$ cat config.mk
export PLATFORM = ihp-sg13g2
export DESIGN_NAME = if_fetch
export DESIGN_NICKNAME = d
export VERILOG_FILES = /design/src/rtl/if_fetch.sv
export SDC_FILE = /design/constraint.sdc
export NUM_CORES = 1
export LEC_CHECK = 0
export CAP_MARGIN = 20
export CORE_MARGIN = 20
export CORE_UTILIZATION = 50
export DETAILED_ROUTE_END_ITERATION = 8
export DONT_BUFFER_PORTS = 1
export GPL_TIMING_DRIVEN = 0
export PLACE_DENSITY = 0.7
export SLEW_MARGIN = 0
export SYNTH_ARGS = -nofsm -noshare
export SYNTH_HDL_FRONTEND = slang
export SYNTH_SLANG_ARGS = --single-unit
$ cat constraint.sdc
create_clock -name clk -period 1.32 [get_ports clk]
set_input_delay 0.132 -clock clk [delete_from_list [all_inputs] [get_ports clk]]
set_output_delay 0.132 -clock clk [all_outputs]
set_load 0.02 [all_outputs]
$ cat src/rtl/if_fetch.sv
// if_fetch: instruction-fetch stage. Owns the PC and the imem req/ack handshake,
//   and drives the registered IF/ID boundary (pc_o, inst_o, valid_o).
// Latency: valid_o rises on the ack edge; 1 instr/cycle with zero-wait memory.
// Backpressure: stall_i freezes IF/ID. An ack taken under stall parks the word
//   in a one-entry hold buffer, and the request drops until the stall releases.
// Ports:
//   clk, rst                         clock, synchronous active-high reset
//   stall_i / flush_i, flush_pc_i    decode stall; flush restart request
//   branch_flag_i, branch_target_i   taken branch from decode (delay slot kept)
//   imem_req_o, imem_addr_o          fetch request, held stable until ack
//   imem_ack_i, imem_data_i          memory completion and instruction word
//   pc_o, inst_o, valid_o            IF/ID outputs; inst_o is 0 when not valid
module if_fetch #(
  parameter logic [31:0] RESET_PC = 32'h0000_0000
) (
  input  logic        clk,
  input  logic        rst,
  input  logic        stall_i,
  input  logic        flush_i,
  input  logic [31:0] flush_pc_i,
  input  logic        branch_flag_i,
  input  logic [31:0] branch_target_i,
  output logic        imem_req_o,
  output logic [31:0] imem_addr_o,
  input  logic        imem_ack_i,
  input  logic [31:0] imem_data_i,
  output logic [31:0] pc_o,
  output logic [31:0] inst_o,
  output logic        valid_o
);

  typedef enum logic [1:0] {
    FETCH = 2'd0,
    HOLD  = 2'd1,
    DRAIN = 2'd2
  } state_t;

  state_t      state_q, state_d;
  logic [31:0] pc_q, pc_d;
  logic        redir_valid_q, redir_valid_d;
  logic [31:0] redir_pc_q, redir_pc_d;
  logic [31:0] buf_inst_q, buf_inst_d;
  logic [31:0] pc_out_q, pc_out_d;
  logic [31:0] inst_q, inst_d;
  logic        valid_q, valid_d;

  logic        done;
  logic        branch_acc;
  logic [31:0] next_pc;

  assign imem_req_o  = ((state_q == FETCH) || (state_q == DRAIN)) && !rst;
  assign imem_addr_o = pc_q;
  assign pc_o        = pc_out_q;
  assign inst_o      = inst_q;
  assign valid_o     = valid_q;

  assign done       = imem_req_o && imem_ack_i;
  // A stalled branch is ignored; decode keeps presenting it until accepted.
  assign branch_acc = branch_flag_i && !stall_i;
  // Successor of the PC being handed off. A pending redirect outranks a
  // branch arriving now, because the redirect belongs to an older branch.
  assign next_pc    = redir_valid_q ? redir_pc_q :
                      (branch_acc ? branch_target_i : pc_q + 32'd4);

  always_comb begin
    state_d       = state_q;
    pc_d          = pc_q;
    redir_valid_d = redir_valid_q;
    redir_pc_d    = redir_pc_q;
    buf_inst_d    = buf_inst_q;
    pc_out_d      = pc_out_q;
    inst_d        = inst_q;
    valid_d       = valid_q;

    if (flush_i) begin
      valid_d       = 1'b0;
      inst_d        = 32'd0;
      redir_valid_d = 1'b0;
      buf_inst_d    = 32'd0;
      case (state_q)
        FETCH: begin
          if (done) begin
            pc_d    = flush_pc_i;
            state_d = FETCH;
          end else begin
            // The request cannot be withdrawn; absorb its ack in DRAIN first.
            state_d    = DRAIN;
            redir_pc_d = flush_pc_i;
          end
        end
        DRAIN: begin
          redir_pc_d = flush_pc_i;
          if (done) begin
            pc_d    = flush_pc_i;
            state_d = FETCH;
          end
        end
        default: begin
          pc_d    = flush_pc_i;
          state_d = FETCH;
        end
      endcase
    end else begin
      case (state_q)
        FETCH: begin
          if (done && !stall_i) begin
            pc_out_d      = pc_q;
            inst_d        = imem_data_i;
            valid_d       = 1'b1;
            pc_d          = next_pc;
            redir_valid_d = 1'b0;
          end else if (done) begin
            buf_inst_d = imem_data_i;
            state_d    = HOLD;
          end else if (!stall_i) begin
            valid_d = 1'b0;
            inst_d  = 32'd0;
            // The delay slot is still outstanding; remember where to go next.
            if (branch_acc) begin
              redir_valid_d = 1'b1;
              redir_pc_d    = branch_target_i;
            end
          end
        end
        HOLD: begin
          if (!stall_i) begin
            pc_out_d      = pc_q;
            inst_d        = buf_inst_q;
            valid_d       = 1'b1;
            pc_d          = next_pc;
            redir_valid_d = 1'b0;
            state_d       = FETCH;
          end
        end
        DRAIN: begin
          valid_d = 1'b0;
          inst_d  = 32'd0;
          if (done) begin
            pc_d    = redir_pc_q;
            state_d = FETCH;
          end
        end
        default: state_d = FETCH;
      endcase
    end
  end

  always_ff @(posedge clk) begin
    if (rst) begin
      state_q       <= FETCH;
      pc_q          <= RESET_PC;
      redir_valid_q <= 1'b0;
      redir_pc_q    <= 32'd0;
      buf_inst_q    <= 32'd0;
      pc_out_q      <= 32'd0;
      inst_q        <= 32'd0;
      valid_q       <= 1'b0;
    end else begin
      state_q       <= state_d;
      pc_q          <= pc_d;
      redir_valid_q <= redir_valid_d;
      redir_pc_q    <= redir_pc_d;
      buf_inst_q    <= buf_inst_d;
      pc_out_q      <= pc_out_d;
      inst_q        <= inst_d;
      valid_q       <= valid_d;
    end
  end

endmodule

==> results of run 1 <==
## metrics by stage
step	cell area (µm²)	hold WS (ns)	TNS, ns
6_report	24400	0.0310	-2.65
5_1_grt	24400	0.0149	-7.16
4_1_cts	22600	0.000115	-1.86
3_5_place_dp	18500	0.205	-49.45
3_3_place_gp	17800	0.206	-10.51
2_1_floorplan	17800	0.192	-0.00184
## where the power goes
| part | switching [W] | internal [W] |
|---|---|---|
| logic | 0.000874 | 0.000810 |
| clock network | 0.00173 | 0.00363 |
| registers | 0.000193 | 0.00701 |
## worst min-delay path by stage
stage	from	endpoint	slack, ns	depth (start not counted)
after floorplan	imem_ack_i	state_q[1]$_SDFFE_PP0P_	0.19	1
after global placement	imem_ack_i	state_q[1]$_SDFFE_PP0P_	0.21	1
after detailed placement	imem_ack_i	state_q[1]$_SDFFE_PP0P_	0.20	1
after CTS	flush_pc_i[6]	imem_addr_o[6]$_SDFFE_PP0P_	0.0001	2
after global routing	flush_pc_i[1]	redir_pc_q[1]$_SDFFE_PP0P_	0.01	3
final	flush_pc_i[1]	redir_pc_q[1]$_SDFFE_PP0P_	0.03	3
## state kept, by name, indices dropped and copies added (netlist names)
register / flops
state_q: 2
pc_o: 32
valid_o: 1
redir_pc_q: 32
redir_valid_q: 1
buf_inst_q: 32
inst_o: 32
imem_addr_o: 32
## worst max-delay path, cell delays in order (launching register included)
cell and delay (ns):
dfrbpq_2 0.22, buf_8 0.09, nand4_1 0.16, nor4_2 0.22, buf_8 0.13, buf_16 0.07, buf_16 0.07, nand3_1 0.15
or4_1 0.21, nand4_1 0.06
## what timing repair did
item	CTS	global route
hold buffers	89	0
endpoints found under the setup margin	150	140
pin swaps	40	61
gates resized for setup	150	200
hold endpoints to repair	114	0
setup buffers	49	49
## final cells by class
type	instances	area, µm²	share of cell area, %
Sequential cell	164	8060	33.1
Timing Repair Buffer	269	4040	16.6
Multi-Input combinational cell	787	8030	32.9
Tie cell	164	1190	4.88
Buffer	103	1380	5.65
Clock inverter	4	21.8	0.0893
Clock buffer	52	1530	6.26
Inverter	22	131	0.536
## per-layer routing
layer / track usage [%] / vias up
Metal4: 2.00 / 22
Metal5: 0 / -
Metal2: 34.1 / 4852
Metal3: 19.5 / 820
Metal1: - / 4768
## cell families after synthesis
logic type / synth area share [%]
buffers and inverters: 6.43
other: 0.0436
XOR/XNOR: 0.960
multiplexers: 2.29
AO/OA/AOI/OAI: 15.0
AND/OR/NAND/NOR: 26.9
flip-flops: 48.3
## placed cells by master (no fill, tap or decap), drive strengths merged, types with 6 or more instances in the layout
| master | n |
|---|---|
| a21o | 10 |
| a21oi | 110 |
| a221oi | 53 |
| a22oi | 6 |
| and2 | 19 |
| and3 | 6 |
| buf | 335 |
| dfrbpq | 164 |
| dlygate4sd3 | 89 |
| inv | 26 |
| mux2 | 21 |
| nand2 | 157 |
| nand2b | 11 |
| nand3 | 30 |
| nand4 | 29 |
| nor2 | 107 |
| nor2b | 20 |
| nor3 | 101 |
| nor4 | 22 |
| o21ai | 59 |
| tiehi | 164 |
| xnor2 | 8 |
==> impl_metrics.env, run 1 <==
export IMPL_pin_count=200
export IMPL_drcViolationCount=0
export IMPL_nNetsFinal=1662
export IMPL_grt_max_degree=17
export IMPL_die_w_um=222
export IMPL_cts_buffers=49
export IMPL_drive_gt1_share_pct=20.7
export IMPL_slew_violations=0
export IMPL_failed_checks="fanout limit, setup timing"
export IMPL_r2r_end="imem_addr_o[25]$_SDFFE_PP0P_"
export IMPL_clockBufferDepth=3
export IMPL_hold_viol_final=0
export IMPL_ys_types=33
export IMPL_syn_cell_area_mm2=0.0166
export IMPL_hp_class="primary input to flop"
export IMPL_viasPerCell=6.68
export IMPL_worstRegToRegCells=9
export IMPL_gp_congestion=0.531
export IMPL_synth_ff_type="dfrbpq_1"
export IMPL_postLayoutCoreUtil_pct=75.4
export IMPL_cts_tree="built"
export IMPL_n_tap_cell=0
export IMPL_die_area_mm2=0.0495
export IMPL_grt_usage_pct=13.5
export IMPL_ys_seq_area_share_pct=48.3
export IMPL_diodes=0
export IMPL_grt_pass1_wl_um=73800
export IMPL_clkLatencyLatePin_ns=0.37
export IMPL_wl_metal3_um=21500
export IMPL_ff2ff_setup_slack_ns=-0.20
export IMPL_synth_commonest_cells="dfrbpq_1, nand2_1, a21oi_1, nor2_1, nor3_1"
export IMPL_dieHeight_um=222
export IMPL_fanout_violations=1
export IMPL_syn_avg_cell_area_um2=15.3
export IMPL_synth_warnings=1
export IMPL_vias=10500
export IMPL_fin_total_pwr_w=0.0143
export IMPL_crit_fanout=7
export IMPL_num_rows=47
export IMPL_start_util_pct=51.5
export IMPL_status="finished with violations"
export IMPL_clock_fmax_ghz=0.660
export IMPL_dp_hpwl_um=38200
export IMPL_finClkSkew_ns=0.00814
export IMPL_p_leak_nw=723
export IMPL_synthTopCellsByArea="dfrbpq_1, nand2_1, a21oi_1, nor3_1, nor2_1"
export IMPL_overflow=0
export IMPL_setup_violations=30
export IMPL_drt_metal2_wl_um=25600
export IMPL_synth_ff_latch_count=164
export IMPL_ant_nets=0
export IMPL_dr_pass1_iters=6
export IMPL_synth_largest_area_cell="dfrbpq_1"
export IMPL_setup_worst_path_start_class="flop"
export IMPL_portBuffers=0
export IMPL_stdcell_count=1565
export IMPL_antenna_found_initial=0
export IMPL_drt_wirelength_per_cell_um=34.4
export IMPL_clockRootBuffer="buf_8"
export IMPL_synth_most_common_cell="dfrbpq_1"
export IMPL_crit_path_start="imem_addr_o[12]$_SDFFE_PP0P_"
export IMPL_regToRegStartpoint="imem_addr_o[12]$_SDFFE_PP0P_"
export IMPL_synthCells=1085
export IMPL_tightest_slew_ns=0.401
export IMPL_fillerInstances=1300
export IMPL_powerDensity_mw_per_mm2=585
export IMPL_slew_limit_headroom_pct=84.0
export IMPL_fin_crit_ns=1.52
export IMPL_dr_wl_metal4_um=6670
export IMPL_area_delta_synth_final_pct=46.6
export IMPL_core_mm2=0.0323
export IMPL_top_layer_used="Metal5"
export IMPL_crit_end="imem_addr_o[25]$_SDFFE_PP0P_"
export IMPL_crit_required_ns=1.56
export IMPL_clkTransAtPathRegs_ns=0.03
export IMPL_first_global_vias=9680
export IMPL_dp_worst_setup_slack_ns=-0.727
export IMPL_critPathArrivalTime_ns=1.76
export IMPL_max_vdd_ir_drop_uv=23700
export IMPL_final_period_utilization_pct=115
export IMPL_dp_cells=1336
export IMPL_end_kind="flop"
export IMPL_rsz0062_at_grt="true"
export IMPL_crit_type="flop to flop"
export IMPL_clock_sinks=164
export IMPL_wirelength_um=53900
export IMPL_htreeDepth=5
export IMPL_setup_slack_ns=-0.195
export IMPL_drv_cap=0
export IMPL_synth_top_area_share_pct=48.3
export IMPL_drtIter0Drc=1033
Power figures use the tool's default switching activity.
==> run 2, diff against run 1 <==
--- a/config.mk
+++ b/config.mk
@@ -6,12 +6,14 @@
 export NUM_CORES = 1
 export LEC_CHECK = 0
 export CAP_MARGIN = 20
+export CELL_PAD_IN_SITES_DETAIL_PLACEMENT = 1
+export CELL_PAD_IN_SITES_GLOBAL_PLACEMENT = 1
 export CORE_MARGIN = 20
-export CORE_UTILIZATION = 50
+export CORE_UTILIZATION = 49
 export DETAILED_ROUTE_END_ITERATION = 8
 export DONT_BUFFER_PORTS = 1
 export GPL_TIMING_DRIVEN = 0
-export PLACE_DENSITY = 0.7
+export PLACE_DENSITY_LB_ADDON = 0.1
 export SLEW_MARGIN = 0
 export SYNTH_ARGS = -nofsm -noshare
 export SYNTH_HDL_FRONTEND = slang
==> constraint.sdc (replaced) <==
create_clock -name clk -period 1.7 [get_ports clk]
set_input_delay 0.17 -clock clk [delete_from_list [all_inputs] [get_ports clk]]
set_output_delay 0.17 -clock clk [all_outputs]
set_load 0.02 [all_outputs]
==> run 2 against run 1 <==
  * Power is 25% lower
  * Flip-flop and latch count stayed put
  * The flow finishes with violations (fanout limit)
  * Sequential power is 22% lower
  * Clock power is 23% lower
  * Via count is 6.0% lower
  * Largest cell class unchanged
  * Largest power group unchanged
  * Core utilization is 12 points lower
==> impl_metrics.env, run 2 (same netlist as run 1, synthesis figures left out) <==
export IMPL_path_cells="buf_2, buf_2, nor2b_1, buf_2, buf_2, buf_1, o21ai_1, nand3_1, a221oi_1, a21oi_1"
export IMPL_setup_worst_path_start_class="flop"
export IMPL_combPwrFrac_pct=9.1
export IMPL_drtIter0Drc=727
export IMPL_status="finished with violations"
export IMPL_placed_area_mm2=0.0185
export IMPL_clkLatencyLatePin_ns=0.38
export IMPL_final_period_utilization_pct=95.5
export IMPL_htreeDepth=5
export IMPL_grt_pass1_wl_um=79700
export IMPL_power_switching_w=0.00209
export IMPL_max_vdd_ir_drop_uv=9810
export IMPL_cpPeakStageDelay_ns=0.20
export IMPL_fin_crit_ns=1.62
export IMPL_core_mm2=0.0334
export IMPL_die_area_mm2=0.0503
export IMPL_powerDensity_mw_per_mm2=508
export IMPL_ant_nets=0
export IMPL_whs_ns=0.0167
export IMPL_drv_cap=0
export IMPL_wirelength_um=54800
export IMPL_gp_congestion=0.552
export IMPL_end_kind="flop"
export IMPL_clockBufferDepth=3
export IMPL_fin_area_mm2=0.0211
export IMPL_die_w_um=224
export IMPL_hold_viol_final=0
export IMPL_crit_path_frequent_cell="buf_2"
export IMPL_first_global_vias=9917
export IMPL_drive_gt1_share_pct=10.1
export IMPL_n_tap_cell=0
export IMPL_dr_wl_metal4_um=4400
export IMPL_cts_tree="built"
export IMPL_tightest_slew_ns=0.496
export IMPL_clockRootBuffer="buf_8"
export IMPL_crit_required_ns=1.94
export IMPL_nNetsFinal=1549
export IMPL_drcViolationCount=0
export IMPL_critPathArrivalTime_ns=1.87
export IMPL_finClkSkew_ns=0.00919
export IMPL_clock_sinks=164
export IMPL_diodes=0
export IMPL_start_util_pct=49.9
export IMPL_p_leak_nw=743
export IMPL_final_cell_mix="tiehi, nand2_1, dfrbpq_1"
export IMPL_drt_metal2_wl_um=27900
export IMPL_dieHeight_um=224
export IMPL_dr_pass1_iters=5
export IMPL_stdcell_count=1449
export IMPL_slowest_stage="a221oi_1"
export IMPL_viasPerCell=6.78
export IMPL_intPower_w=0.00860
export IMPL_pin_count=200
export IMPL_fillerInstances=2224
export IMPL_seq_power_share_pct=52.2
export IMPL_grt_max_degree=17
export IMPL_vias=9831
export IMPL_slew_limit_headroom_pct=80.2
export IMPL_dp_cells=1336
export IMPL_grt_usage_pct=14.2
export IMPL_setup_violations=0
export IMPL_dp_worst_setup_slack_ns=-0.428
export IMPL_num_rows=48
export IMPL_drt_wirelength_per_cell_um=37.8
export IMPL_overflow=0
export IMPL_setup_slack_ns=0.0769
export IMPL_cts_buffers=49
export IMPL_crit_fanout=8
export IMPL_layout_commonest_cell="tiehi"
export IMPL_clkTransAtPathRegs_ns=0.03
export IMPL_dp_hpwl_um=42300
export IMPL_hp_class="primary input to flop"
export IMPL_failed_checks="fanout limit"
export IMPL_area_delta_synth_final_pct=26.6
export IMPL_top_layer_used="Metal5"
export IMPL_wl_metal3_um=22400
export IMPL_swShare_pct=19.6
export IMPL_portBuffers=0
export IMPL_slew_violations=0
export IMPL_rsz0062_at_grt="true"
export IMPL_clock_fmax_ghz=0.616
export IMPL_postLayoutCoreUtil_pct=63.1
export IMPL_crit_type="flop to flop"
export IMPL_clkPwrFrac_pct=38.7
export IMPL_fanout_violations=1
export IMPL_antenna_found_initial=0
-- run 2: cell count changes in the layout (fill, tap and decap cells not counted), sizes merged --
cell	delta
buf	-72
dlygate4sd3	-44
-- run 2: layer usage --
layer / vias to the layer above / global-route usage (%)
Metal5: - / 0
Metal4: 10 / 1.49
Metal3: 508 / 20.4
Metal2: 4777 / 37.1
Metal1: 4536 / -
-- run 2: through the flow --
stage          total power (W)  setup TNS (ns)
2_1_floorplan          0.00612               0
3_3_place_gp           0.00635               0
3_5_place_dp           0.00645          -11.63
4_1_cts                 0.0107               0
5_1_grt                 0.0110         -0.0361
6_report                0.0107               0
-- run 2: path summary, 6_finish.rpt --
kind,start,end,slack [ns],depth (start not counted)
max,state_q[0]$_SDFFE_PP0P_,imem_addr_o[22]$_SDFFE_PP0P_,0.08,10
min,imem_data_i[17],inst_o[17]$_SDFFE_PP0P_,0.02,2
max reg2reg,state_q[0]$_SDFFE_PP0P_,imem_addr_o[22]$_SDFFE_PP0P_,0.08,10
min reg2reg,buf_inst_q[14]$_SDFFE_PP0P_,buf_inst_q[14]$_SDFFE_PP0P_,0.30,2
-- run 2: area by class of cell --
cell class | instances | area, µm² | share of cell area (%)
flip-flops and latches | 164 | 8050 | 38.2
multi-input cells | 787 | 7550 | 35.8
repair buffers | 149 | 1620 | 7.68
clock buffers | 49 | 1500 | 7.14
tie cells | 164 | 1190 | 5.65
plain buffers | 110 | 998 | 4.74
inverters | 22 | 123 | 0.586
clock inverters | 4 | 21.8 | 0.103
-- run 2: critical path: cells and delay by family (launching register included) --
family	cells	cell delay (ns)
flops	1	0.19
simple gates	2	0.25
compound gates	3	0.42
buf+inv	5	0.63
-- run 2: repair_timing --
item	4_1_cts	5_1_grt
setup buffers	4	11
endpoints found under the hold margin	74	0
hold buffers	45	0
endpoints found under the setup margin	36	63
pin swaps	4	11
gates resized for setup	32	33
-- run 2: power groups by stage --
stage | registers [W] | logic, W | clock network, W
2_1_floorplan | 0.00558 | 0.000535 | 0
3_5_place_dp | 0.00563 | 0.000820 | 0
4_1_cts | 0.00559 | 0.000917 | 0.00415
6_report | 0.00559 | 0.000968 | 0.00414
3_3_place_gp | 0.00562 | 0.000731 | 0
5_1_grt | 0.00560 | 0.00105 | 0.00433
